<file path="src/rtl/pipe_stage_skid_if.sv">
// Handshake bundle between two pipeline stages.
// Carries upstream/downstream valid-ready plus monitor outputs.
interface pipe_stage_skid_if #(
    parameter int DATA_W = 64,
    parameter int CTRL_W = 4,
    parameter int CNT_W  = 16
);
    logic              in_valid_i;
    logic              in_ready_o;
    logic [CTRL_W-1:0] in_ctrl_i;
    logic [DATA_W-1:0] in_data_i;
    logic              out_valid_o;
    logic              out_ready_i;
    logic [CTRL_W-1:0] out_ctrl_o;
    logic [DATA_W-1:0] out_data_o;
    logic [1:0]        occupancy_o;
    logic [CNT_W-1:0]  stall_cnt_o;

    modport master (
        output in_valid_i, in_ctrl_i, in_data_i, out_ready_i,
        input  in_ready_o, out_valid_o, out_ctrl_o, out_data_o,
        input  occupancy_o, stall_cnt_o
    );

    modport slave (
        input  in_valid_i, in_ctrl_i, in_data_i, out_ready_i,
        output in_ready_o, out_valid_o, out_ctrl_o, out_data_o,
        output occupancy_o, stall_cnt_o
    );
endinterface

</file>
<file path="src/rtl/pipe_stage_skid.sv">
// Inter-stage pipeline register with 2-entry skid buffer,
// flush, bubble control zeroing and a stall-cycle counter.
module pipe_stage_skid #(
    parameter int DATA_W              = 64,
    parameter int CTRL_W              = 4,
    parameter int CNT_W               = 16,
    parameter bit ZERO_DATA_ON_BUBBLE = 1'b0
) (
    input  logic clk_i,
    input  logic rst_i,
    input  logic flush_i,
    input  logic stall_cnt_clr_i,
    pipe_stage_skid_if.slave bus
);
    typedef enum logic [1:0] {
        EMPTY = 2'd0,
        ONE   = 2'd1,
        FULL  = 2'd2
    } state_t;

    state_t            state_q, state_d;
    logic              ready_q;
    logic [DATA_W-1:0] main_data_q, skid_data_q;
    logic [CTRL_W-1:0] main_ctrl_q, skid_ctrl_q;
    logic [CNT_W-1:0]  cnt_q;

    logic valid;
    logic in_fire, out_fire;
    logic ld_main_in, ld_main_skid, ld_skid;

    assign valid    = (state_q != EMPTY);
    assign in_fire  = bus.in_valid_i & ready_q;
    assign out_fire = valid & bus.out_ready_i;

    // Next-state and register-load selection; flush overrides all.
    always_comb begin
        state_d      = state_q;
        ld_main_in   = 1'b0;
        ld_main_skid = 1'b0;
        ld_skid      = 1'b0;
        unique case (state_q)
            EMPTY: begin
                if (in_fire) begin
                    ld_main_in = 1'b1;
                    state_d    = ONE;
                end
            end
            ONE: begin
                if (in_fire && out_fire) begin
                    ld_main_in = 1'b1;
                end else if (in_fire) begin
                    ld_skid = 1'b1;
                    state_d = FULL;
                end else if (out_fire) begin
                    state_d = EMPTY;
                end
            end
            FULL: begin
                if (out_fire) begin
                    ld_main_skid = 1'b1;
                    state_d      = ONE;
                end
            end
            default: state_d = EMPTY;
        endcase
        if (flush_i) begin
            state_d      = EMPTY;
            ld_main_in   = 1'b0;
            ld_main_skid = 1'b0;
            ld_skid      = 1'b0;
        end
    end

    // State and registered ready; ready never sees out_ready_i directly.
    always_ff @(posedge clk_i) begin
        if (rst_i) begin
            state_q <= EMPTY;
            ready_q <= 1'b1;
        end else begin
            state_q <= state_d;
            ready_q <= (state_d != FULL);
        end
    end

    // Main/skid payload; control is zeroed whenever the stage goes empty.
    always_ff @(posedge clk_i) begin
        if (rst_i) begin
            main_data_q <= '0;
            main_ctrl_q <= '0;
            skid_data_q <= '0;
            skid_ctrl_q <= '0;
        end else begin
            if (ld_main_in) begin
                main_data_q <= bus.in_data_i;
            end else if (ld_main_skid) begin
                main_data_q <= skid_data_q;
            end else if (ZERO_DATA_ON_BUBBLE && state_d == EMPTY) begin
                main_data_q <= '0;
            end
            if (state_d == EMPTY) begin
                main_ctrl_q <= '0;
            end else if (ld_main_in) begin
                main_ctrl_q <= bus.in_ctrl_i;
            end else if (ld_main_skid) begin
                main_ctrl_q <= skid_ctrl_q;
            end
            if (ld_skid) begin
                skid_data_q <= bus.in_data_i;
                skid_ctrl_q <= bus.in_ctrl_i;
            end
        end
    end

    // Saturating count of stalled cycles; clear wins over increment.
    always_ff @(posedge clk_i) begin
        if (rst_i) begin
            cnt_q <= '0;
        end else if (stall_cnt_clr_i) begin
            cnt_q <= '0;
        end else if (valid && !bus.out_ready_i && cnt_q != '1) begin
            cnt_q <= cnt_q + CNT_W'(1);
        end
    end

    assign bus.in_ready_o  = ready_q;
    assign bus.out_valid_o = valid;
    assign bus.out_ctrl_o  = main_ctrl_q;
    assign bus.out_data_o  = main_data_q;
    assign bus.occupancy_o = state_q;
    assign bus.stall_cnt_o = cnt_q;
endmodule

</file>
<file path="src/flat_wrapper.sv">
// flat-port wrapper written by rule: the top's interface ports become plain ports
module pipe_stage_skid_flat 
#(
    parameter int DATA_W              = 64,
    parameter int CTRL_W              = 4,
    parameter int CNT_W               = 16,
    parameter bit ZERO_DATA_ON_BUBBLE = 1'b0
)
  (clk_i, rst_i, flush_i, stall_cnt_clr_i, bus_in_valid_i, bus_in_ctrl_i, bus_in_data_i, bus_out_ready_i, bus_in_ready_o, bus_out_valid_o, bus_out_ctrl_o, bus_out_data_o, bus_occupancy_o, bus_stall_cnt_o);
  pipe_stage_skid_if #(.DATA_W(DATA_W), .CTRL_W(CTRL_W), .CNT_W(CNT_W)) bus_i ();
  input  logic clk_i;
  input  logic rst_i;
  input  logic flush_i;
  input  logic stall_cnt_clr_i;
  input wire logic [$bits(bus_i.in_valid_i)-1:0] bus_in_valid_i;
  input wire logic [$bits(bus_i.in_ctrl_i)-1:0] bus_in_ctrl_i;
  input wire logic [$bits(bus_i.in_data_i)-1:0] bus_in_data_i;
  input wire logic [$bits(bus_i.out_ready_i)-1:0] bus_out_ready_i;
  output wire logic [$bits(bus_i.in_ready_o)-1:0] bus_in_ready_o;
  output wire logic [$bits(bus_i.out_valid_o)-1:0] bus_out_valid_o;
  output wire logic [$bits(bus_i.out_ctrl_o)-1:0] bus_out_ctrl_o;
  output wire logic [$bits(bus_i.out_data_o)-1:0] bus_out_data_o;
  output wire logic [$bits(bus_i.occupancy_o)-1:0] bus_occupancy_o;
  output wire logic [$bits(bus_i.stall_cnt_o)-1:0] bus_stall_cnt_o;
  assign bus_i.in_valid_i = bus_in_valid_i;
  assign bus_i.in_ctrl_i = bus_in_ctrl_i;
  assign bus_i.in_data_i = bus_in_data_i;
  assign bus_i.out_ready_i = bus_out_ready_i;
  assign bus_in_ready_o = bus_i.in_ready_o;
  assign bus_out_valid_o = bus_i.out_valid_o;
  assign bus_out_ctrl_o = bus_i.out_ctrl_o;
  assign bus_out_data_o = bus_i.out_data_o;
  assign bus_occupancy_o = bus_i.occupancy_o;
  assign bus_stall_cnt_o = bus_i.stall_cnt_o;
  pipe_stage_skid #(.DATA_W(DATA_W), .CTRL_W(CTRL_W), .CNT_W(CNT_W), .ZERO_DATA_ON_BUBBLE(ZERO_DATA_ON_BUBBLE)) u_core (.clk_i(clk_i), .rst_i(rst_i), .flush_i(flush_i), .stall_cnt_clr_i(stall_cnt_clr_i), .bus(bus_i));
endmodule
</file>
<file path="config.mk">
export PLATFORM = asap7
export DESIGN_NAME = pipe_stage_skid_flat
export DESIGN_NICKNAME = d
export VERILOG_FILES = /design/src/rtl/pipe_stage_skid_if.sv /design/src/rtl/pipe_stage_skid.sv /design/src/flat_wrapper.sv
export SDC_FILE = /design/constraint.sdc
export NUM_CORES = 1
export LEC_CHECK = 0
export BUFFER_PORTS_ARGS = -buffer_cell BUFx2_ASAP7_75t_R
export CORE_MARGIN = 0.5
export CORE_UTILIZATION = 44
export CORNER = TC
export CTS_BUF_LIST = BUFx8_ASAP7_75t_R
export CTS_CLUSTER_DIAMETER = 8
export DETAILED_ROUTE_END_ITERATION = 10
export PLACE_DENSITY = 0.67
export SETUP_SLACK_MARGIN = 5.0
export SLEW_MARGIN = 20
export SYNTH_ARGS = -nofsm -noshare
export SYNTH_HDL_FRONTEND = slang
export SYNTH_SLANG_ARGS = --single-unit
</file>
<file path="constraint.sdc">
# times in ps, capacitances in fF
create_clock -name clk_i -period 750 [get_ports clk_i]
set_clock_uncertainty 15 [all_clocks]
set_input_delay 150 -clock clk_i [delete_from_list [all_inputs] [get_ports clk_i]]
set_output_delay 150 -clock clk_i [all_outputs]
set_load 2 [all_outputs]
</file>
==> metrics.csv, run 1 <==
metric,value,unit
Synth Warn #,1,
# rows,57,
post-CTS resize count,0,
routed via count,7324,
ANT nets after route,0,
syn nets,877,
TritonRoute pass-1 iters,4,
Core Area,238,sq um
crit path launch type,primary input,
Max Cap Viol,0,
Period minus WS final,429,ps
largest net degree at the start of global routing,137,
DP Worst Slack,279,ps
WP data required,779,ps
RR Endpoint,u_core.bus.out_data_o[34],
"reg-to-reg slack, setup",338,ps
GRT overflow,0,
Worst R2R Start,u_core.bus.occupancy_o[1],
post-synthesis simple-gate area fraction,17.0,%
Slew headroom,23.1,%
hold path cells,1,
gp weighted congestion,0.527,
DRC viols,0,
HPWL after DPL,1.20,mm
Worst Path Buf+Inv,2,
Area after DPL,115,sq um
final wirelength,1.95,mm
crit-path cells,BUFx2 -> AO21x1 -> AND5x2 -> BUFx10 -> OR3x1 -> AOI21x1,
Setup TNS,0,ps
worst skew pair latency,64,ps
Crit Path Class,in2reg,
outcome,completed,
routed wl M3,878,um
Pins Over Slew Limit,0,
WL M2,823,um
ys async rst share,0,%
Worst VDD drop,1.90,mV
max incr delay on CP,61,ps
post-synthesis register bit count,155,
xor/xnor share of the synthesized area,0,%
worst r2r path cells,5,
Die H,16.5,um
Compound-Gate Fraction of Synth Area,27.5,%
Worst Hold End,u_core.bus.stall_cnt_o[2],
Worst-path clk slew,19,ps
# diodes,0,
htree depth,4,
global-route wire length before repair,3.10,mm
CP top delay family,simple AND/OR/NAND/NOR gates,
Port Buffers,161,
ratio of cells with drive above 1 in the final layout,31.7,%
sequential area share after synthesis,42.7,%
hold_sp,u_core.bus.stall_cnt_o[2],
"Core Util, Final",50.7,%
GRT Overall Usage,8.79,%
Crit path depth,6,
"Hold-fix buffers, CTS",0,
average size of a mapped cell,0.132,sq um
post-synthesis adder-cell area fraction,0,%
root buffer cell,BUFx8,
final setup margin,321,ps
total I/O pin count,162,
Die W,16.5,um
synthesized cell area,106,sq um
largest family of logic cells by synthesized area,compound AO/OA/AOI/OAI gates,
die footprint,272,sq um
Worst Path Max Fanout,136,
Starting Density,44.5,%
final instance area,121,sq um
vias in the first global route,6709,
final critical-path share of the clock period,57.2,%
Sink Count,155,
area grow syn2layout,14.0,%
# setup viols final,0,
Final Net Count,998,
Pwr Density,4200,nW/um^2
Leak,109,nW
drt wl/cell,1.85,um
via density per instance,6.97,
Crit. End Element,flip-flop,
Slew @ Worst Pin,246,ps
Max clock buf depth,2,
# Post-CTS Setup Buffers,0,
1st-iter DRT viols,160,
WP data arrival,458,ps
total CTS buffers,17,
Highest Clock Rate,2330,MHz
synth unique cells,31,
Post-Synthesis Cells,803,
final hold vios,0,
HP Class,reg2reg,
M4 routed WL,173,um
CTS tree,done,
Worst path slowest cell,OR3x1,
Post-synth top flop,DFFHQNx1,
unrepaired setup endpoints after global routing,no,
## report_power, final
group	switching (mW)	total [mW]	internal (mW)
sequential	0.00403	0.257	0.253
clock	0.109	0.199	0.0897
combinational	0.0290	0.0510	0.0219
## sequential cells by signal, summed over array words and instances, names as in the netlist
name and flops:
u_core.bus.out_ctrl_o 4, u_core.bus.out_data_o 64, u_core.skid_data_q 64, u_core.bus.stall_cnt_o 16, u_core.bus.in_ready_o 1, u_core.skid_ctrl_q 4
u_core.bus.occupancy_o 2
## kinds of logic after synthesis
kind of cell | Yosys count
buffers and inverters | 225
DFF | 155
AOI/OAI and AO/OA | 231
and+or+nand+nor | 192
## cell type report
cell class | instances | area [sq um]
well taps | 114 | 3.32
multi-input cells | 423 | 47.1
flip-flops and latches | 155 | 45.2
clock buffers | 17 | 2.97
inverters | 160 | 7.03
repair buffers | 167 | 12.6
clock inverters | 15 | 2.43
fillers | 1198 | 117
## stage by stage
step,power (mW),hold slack [ps],instances
finish,0.507,42.4,1051
CTS,0.510,42.6,1051
detailed placement,0.318,42.1,1019
global route,0.520,44.1,1051
global placement,0.317,42.0,1019
floorplan,0.303,39.5,803
## Yosys cell counts (4+ instances only)
library cell	n	area, sq um
NOR3x1	7	1.12
AOI21x1	69	8.05
NAND2x1	70	6.12
AOI22x1	65	9.48
OA211x2	76	8.86
AND4x1	5	0.510
BUFx3	13	1.14
INVx1	159	6.95
BUFx2	42	3.06
AND3x1	7	0.612
NOR2x1	6	0.525
AO21x1	9	0.787
AO31x2	4	0.933
OR4x1	10	1.02
OR3x1	68	5.95
DFFHQNx1	155	45.2
BUFx12f	7	1.84
OR2x2	7	0.612
## layer usage
| metal | GRT usage, % | vias up | part of all wire, % |
|---|---|---|---|
| M1 | - | 2951 | - |
| M2 | 21.7 | 3897 | 42 |
| M3 | 15.8 | 381 | 45 |
| M4 | 2.99 | 95 | 8.9 |
| M5 | 2.85 | 0 | 3.6 |
| M6 | 0 | 0 | 0 |
| M7 | 0 | - | 0 |
## cells in the final DEF, fill, tap and decap left out, types with 4 or more instances in the layout
| cell type | n |
|---|---|
| BUFx2 | 160 |
| INVx1 | 158 |
| DFFHQNx1 | 155 |
| OA211x2 | 76 |
| NAND2x1 | 70 |
| AOI21x1 | 69 |
| OR3x1 | 68 |
| AOI22x1 | 65 |
| BUFx8 | 17 |
| OR4x1 | 10 |
| AO21x1 | 9 |
| OR2x2 | 7 |
| NOR3x1 | 7 |
| AND3x1 | 7 |
| NOR2x1 | 6 |
| AND4x1 | 5 |
| AO31x2 | 4 |
## worst max-delay path by stage
| stage | from | to |
|---|---|---|
| global placement | flush_i | u_core.bus.out_data_o[28] |
| global route | flush_i | u_core.bus.out_data_o[30] |
| detailed placement | flush_i | u_core.bus.out_data_o[35] |
| finish | bus_out_ready_i | u_core.bus.out_data_o[34] |
| floorplan | bus_out_ready_i | u_core.skid_data_q[45] |
| CTS | flush_i | u_core.bus.out_data_o[35] |
Note: power is estimated with default switching activity, not from simulation.
==> inputs of run 2 (changes only) <==
--- a/config.mk
+++ b/config.mk
@@ -5,6 +5,7 @@
 export SDC_FILE = /design/constraint.sdc
 export NUM_CORES = 1
 export LEC_CHECK = 0
+export ABC_AREA = 1
 export BUFFER_PORTS_ARGS = -buffer_cell BUFx2_ASAP7_75t_R
 export CORE_MARGIN = 0.5
 export CORE_UTILIZATION = 44
@@ -12,7 +13,7 @@
 export CTS_BUF_LIST = BUFx8_ASAP7_75t_R
 export CTS_CLUSTER_DIAMETER = 8
 export DETAILED_ROUTE_END_ITERATION = 10
-export PLACE_DENSITY = 0.67
+export PLACE_DENSITY = 0.69
 export SETUP_SLACK_MARGIN = 5.0
 export SLEW_MARGIN = 20
 export SYNTH_ARGS = -nofsm -noshare
==> constraint.sdc (replaced) <==
# times in ps, capacitances in fF
create_clock -name clk_i -period 357 [get_ports clk_i]
set_clock_uncertainty 15 [all_clocks]
set_input_delay 71.4 -clock clk_i [delete_from_list [all_inputs] [get_ports clk_i]]
set_output_delay 71.4 -clock clk_i [all_outputs]
set_load 2 [all_outputs]
==> run 2 against run 1 <==
Compared with the run above: combinational power grew to 3.1 times the previous value; via count is 1.0% higher; sequential share of layout area is 2.0 points lower; largest power group unchanged.
==> metrics.csv, run 2 <==
metric,value,unit,change
outcome,completed,,unchanged
post-CTS resize count,0,,unchanged
average size of a mapped cell,0.132,sq um,about the same
total I/O pin count,162,,unchanged
Crit Path Class,reg2reg,,was in2reg
sequential area share after synthesis,41.2,%,was 42.7%
crit-path cells,INVx2 -> NOR2x1 -> NAND2x1 -> INVx1 -> NAND2x1 -> BUFx24 -> OA21x2,,was BUFx2 -> AO21x1 -> AND5x2 -> BUFx10 -> OR3x1 -> AOI21x1
Final Net Count,1043,,was 998
WL M2,814,um,was 823 um
syn nets,904,,was 877
Synth Warn #,1,,unchanged
Synth area leader,DFFHQNx1,,unchanged
DRC viols,0,,unchanged
# rows,58,,was 57
ratio of cells with drive above 1 in the final layout,30.8,%,was 31.7%
final setup margin,8.82,ps,was 321 ps
post-synthesis register bit count,155,,unchanged
WP data required,391,ps,was 779 ps
Worst path most repeated cell,NAND2x1,,
final wirelength,1.94,mm,was 1.95 mm
Worst Path Max Fanout,88,,was 136
HPWL after DPL,1.33,mm,was 1.20 mm
Worst path slowest cell,DFFHQNx1,,was OR3x1
drt wl/cell,1.77,um,was 1.85 um
"most common cell after layout, fill and taps aside",BUFx2,,unchanged
crit path launch type,flip-flop,,was primary input
max incr delay on CP,67,ps,was 61 ps
global-route wire length before repair,3.21,mm,was 3.10 mm
Setup TNS,0,ps,unchanged
Pwr Density,8580,nW/um^2,was 4200 nW/um^2
final instance area,127,sq um,was 121 sq um
TritonRoute pass-1 iters,4,,unchanged
Die W,16.8,um,was 16.5 um
Crit. End Element,flip-flop,,unchanged
routed wl M3,924,um,was 878 um
Worst-path clk slew,19,ps,about the same
Worst VDD drop,2.95,mV,was 1.90 mV
total CTS buffers,17,,unchanged
Area after DPL,123,sq um,was 115 sq um
Slew headroom,31.1,%,was 23.1%
# setup viols final,0,,unchanged
Pins Over Slew Limit,0,,unchanged
root buffer cell,BUFx8,,unchanged
Post-Synthesis Cells,830,,was 803
Sink Count,155,,unchanged
Core Area,246,sq um,was 238 sq um
Leak,113,nW,was 109 nW
ys async rst share,0,%,unchanged
Max clock buf depth,2,,unchanged
Synth area leaders,"DFFHQNx1 41%, AOI21x1 16%, OAI21x1 14%",,"was DFFHQNx1 43%, AOI22x1 9.0%, OA211x2 8.4%"
die footprint,282,sq um,was 272 sq um
Die H,16.8,um,was 16.5 um
synth unique cells,26,,was 31
DP Worst Slack,27.7,ps,was 279 ps
HP Class,in2reg,,was reg2reg
largest net degree at the start of global routing,89,,was 137
Pwr Total,1.09,mW,was 507 uW
most frequent cells in the layout,"160 x BUFx2, 155 x DFFHQNx1, 153 x AOI21x1",,"was 160 x BUFx2, 158 x INVx1, 155 x DFFHQNx1"
CTS tree,done,,unchanged
htree depth,4,,unchanged
synthesized cell area,110,sq um,was 106 sq um
Slew @ Worst Pin,220,ps,was 246 ps
# diodes,0,,unchanged
GRT Overall Usage,8.61,%,was 8.79%
unrepaired setup endpoints after global routing,no,,unchanged
Port Buffers,161,,unchanged
WP data arrival,382,ps,was 458 ps
Period minus WS final,348,ps,
Highest Clock Rate,2870,MHz,
1st-iter DRT viols,79,,was 160
worst hold margin,16.1,ps,was 42.4 ps
GRT overflow,0,,unchanged
most common cell in the synthesized netlist,DFFHQNx1,,was INVx1
M4 routed WL,136,um,was 173 um
final critical-path share of the clock period,97.5,%,
top cell type's share of synthesized area,41.2,%,was 42.7%
Post-synth top flop,DFFHQNx1,,unchanged
commonest cells in the netlist,"155 x DFFHQNx1, 153 x AOI21x1, 134 x OAI21x1, 97 x INVx1, 96 x NAND2x1",,"was 159 x INVx1, 155 x DFFHQNx1, 76 x OA211x2, 70 x NAND2x1, 69 x AOI21x1"
Max Cap Viol,0,,unchanged
final hold vios,0,,unchanged
vias in the first global route,6964,,was 6709
worst skew pair latency,63,ps,was 64 ps
gp weighted congestion,0.522,,was 0.527
ANT nets after route,0,,unchanged
# Post-CTS Setup Buffers,0,,unchanged
area grow syn2layout,15.9,%,was 14.0%
via density per instance,6.74,,was 6.97
Starting Density,44.6,%,was 44.5%
"Hold-fix buffers, CTS",0,,unchanged
routed via count,7399,,was 7324
==> run 2: cell count changes after synthesis, moves of 9 or more <==
cell / previous run / this run
OAI21x1: 1 / 134
AOI21x1: 69 / 153
OA211x2: 76 / 0
OA21x2: 3 / 74
OR3x1: 68 / 1
AOI22x1: 65 / 0
INVx1: 159 / 97
NAND2x1: 70 / 96
NOR2x1: 6 / 29
OR4x1: 10 / 1
==> run 2: power by group <==
group,switching [mW],leakage [nW],internal (mW)
clock,0.206,5.45,0.180
combinational,0.0991,73.4,0.0609
sequential,0.00728,34.3,0.539
total,0.313,113,0.780
==> run 2: metal layers <==
layer	global-route usage, %	up-vias	part of all wire, %
M3	16.6	311	48
M7	0	-	0
M4	2.60	99	7.0
M6	0	0	0
M5	2.53	0	3.4
M2	20.4	3994	42
M1	-	2995	-
==> run 2: final timing paths <==
path                        startpoint                        end  slack, ps  depth (start not counted)
min reg2reg  u_core.bus.stall_cnt_o[5]  u_core.bus.stall_cnt_o[5]         42                          1
max reg2reg  u_core.bus.occupancy_o[1]     u_core.skid_data_q[23]          9                          7
max          u_core.bus.occupancy_o[1]     u_core.skid_data_q[23]          9                          7
min                  bus_in_data_i[51]  u_core.bus.out_data_o[51]         16                          3
==> run 2: cells by family after synthesis <==
family | count (synthesis) | share of synthesized area, %
and+or+nand+nor | 146 | 12.2
xor gates and xnor gates | 4 | 0.584
buffers and inverters | 159 | 8.31
AOI/OAI and AO/OA | 366 | 37.8
DFF | 155 | 41.2
==> run 2: through the flow <==
| stage | instances | utilization [%] |
|---|---|---|
| final | 1097 | 51.7 |
| after global routing | 1097 | 51.7 |
| after CTS | 1097 | 51.7 |
| after detailed placement | 1066 | 49.9 |
| after global placement | 1066 | 49.9 |
| after floorplan | 830 | - |
==> run 2: layout make-up <==
| type | instances | area [sq um] |
|---|---|---|
| Fill cell | 1336 | 119 |
| Tap cell | 116 | 3.38 |
| Clock inverter | 14 | 1.41 |
| Sequential cell | 155 | 45.2 |
| Inverter | 99 | 4.40 |
| Clock buffer | 17 | 2.97 |
| Timing Repair Buffer | 180 | 14.4 |
| Multi-Input combinational cell | 516 | 55.5 |
==> run 2: worst max-delay path, delay by kind of cell, from the launching register on <==
kind / cells / cell delay, ps
buf+inv: 3 / 72
flops: 1 / 67
simple gates: 3 / 60
compound gates: 1 / 50
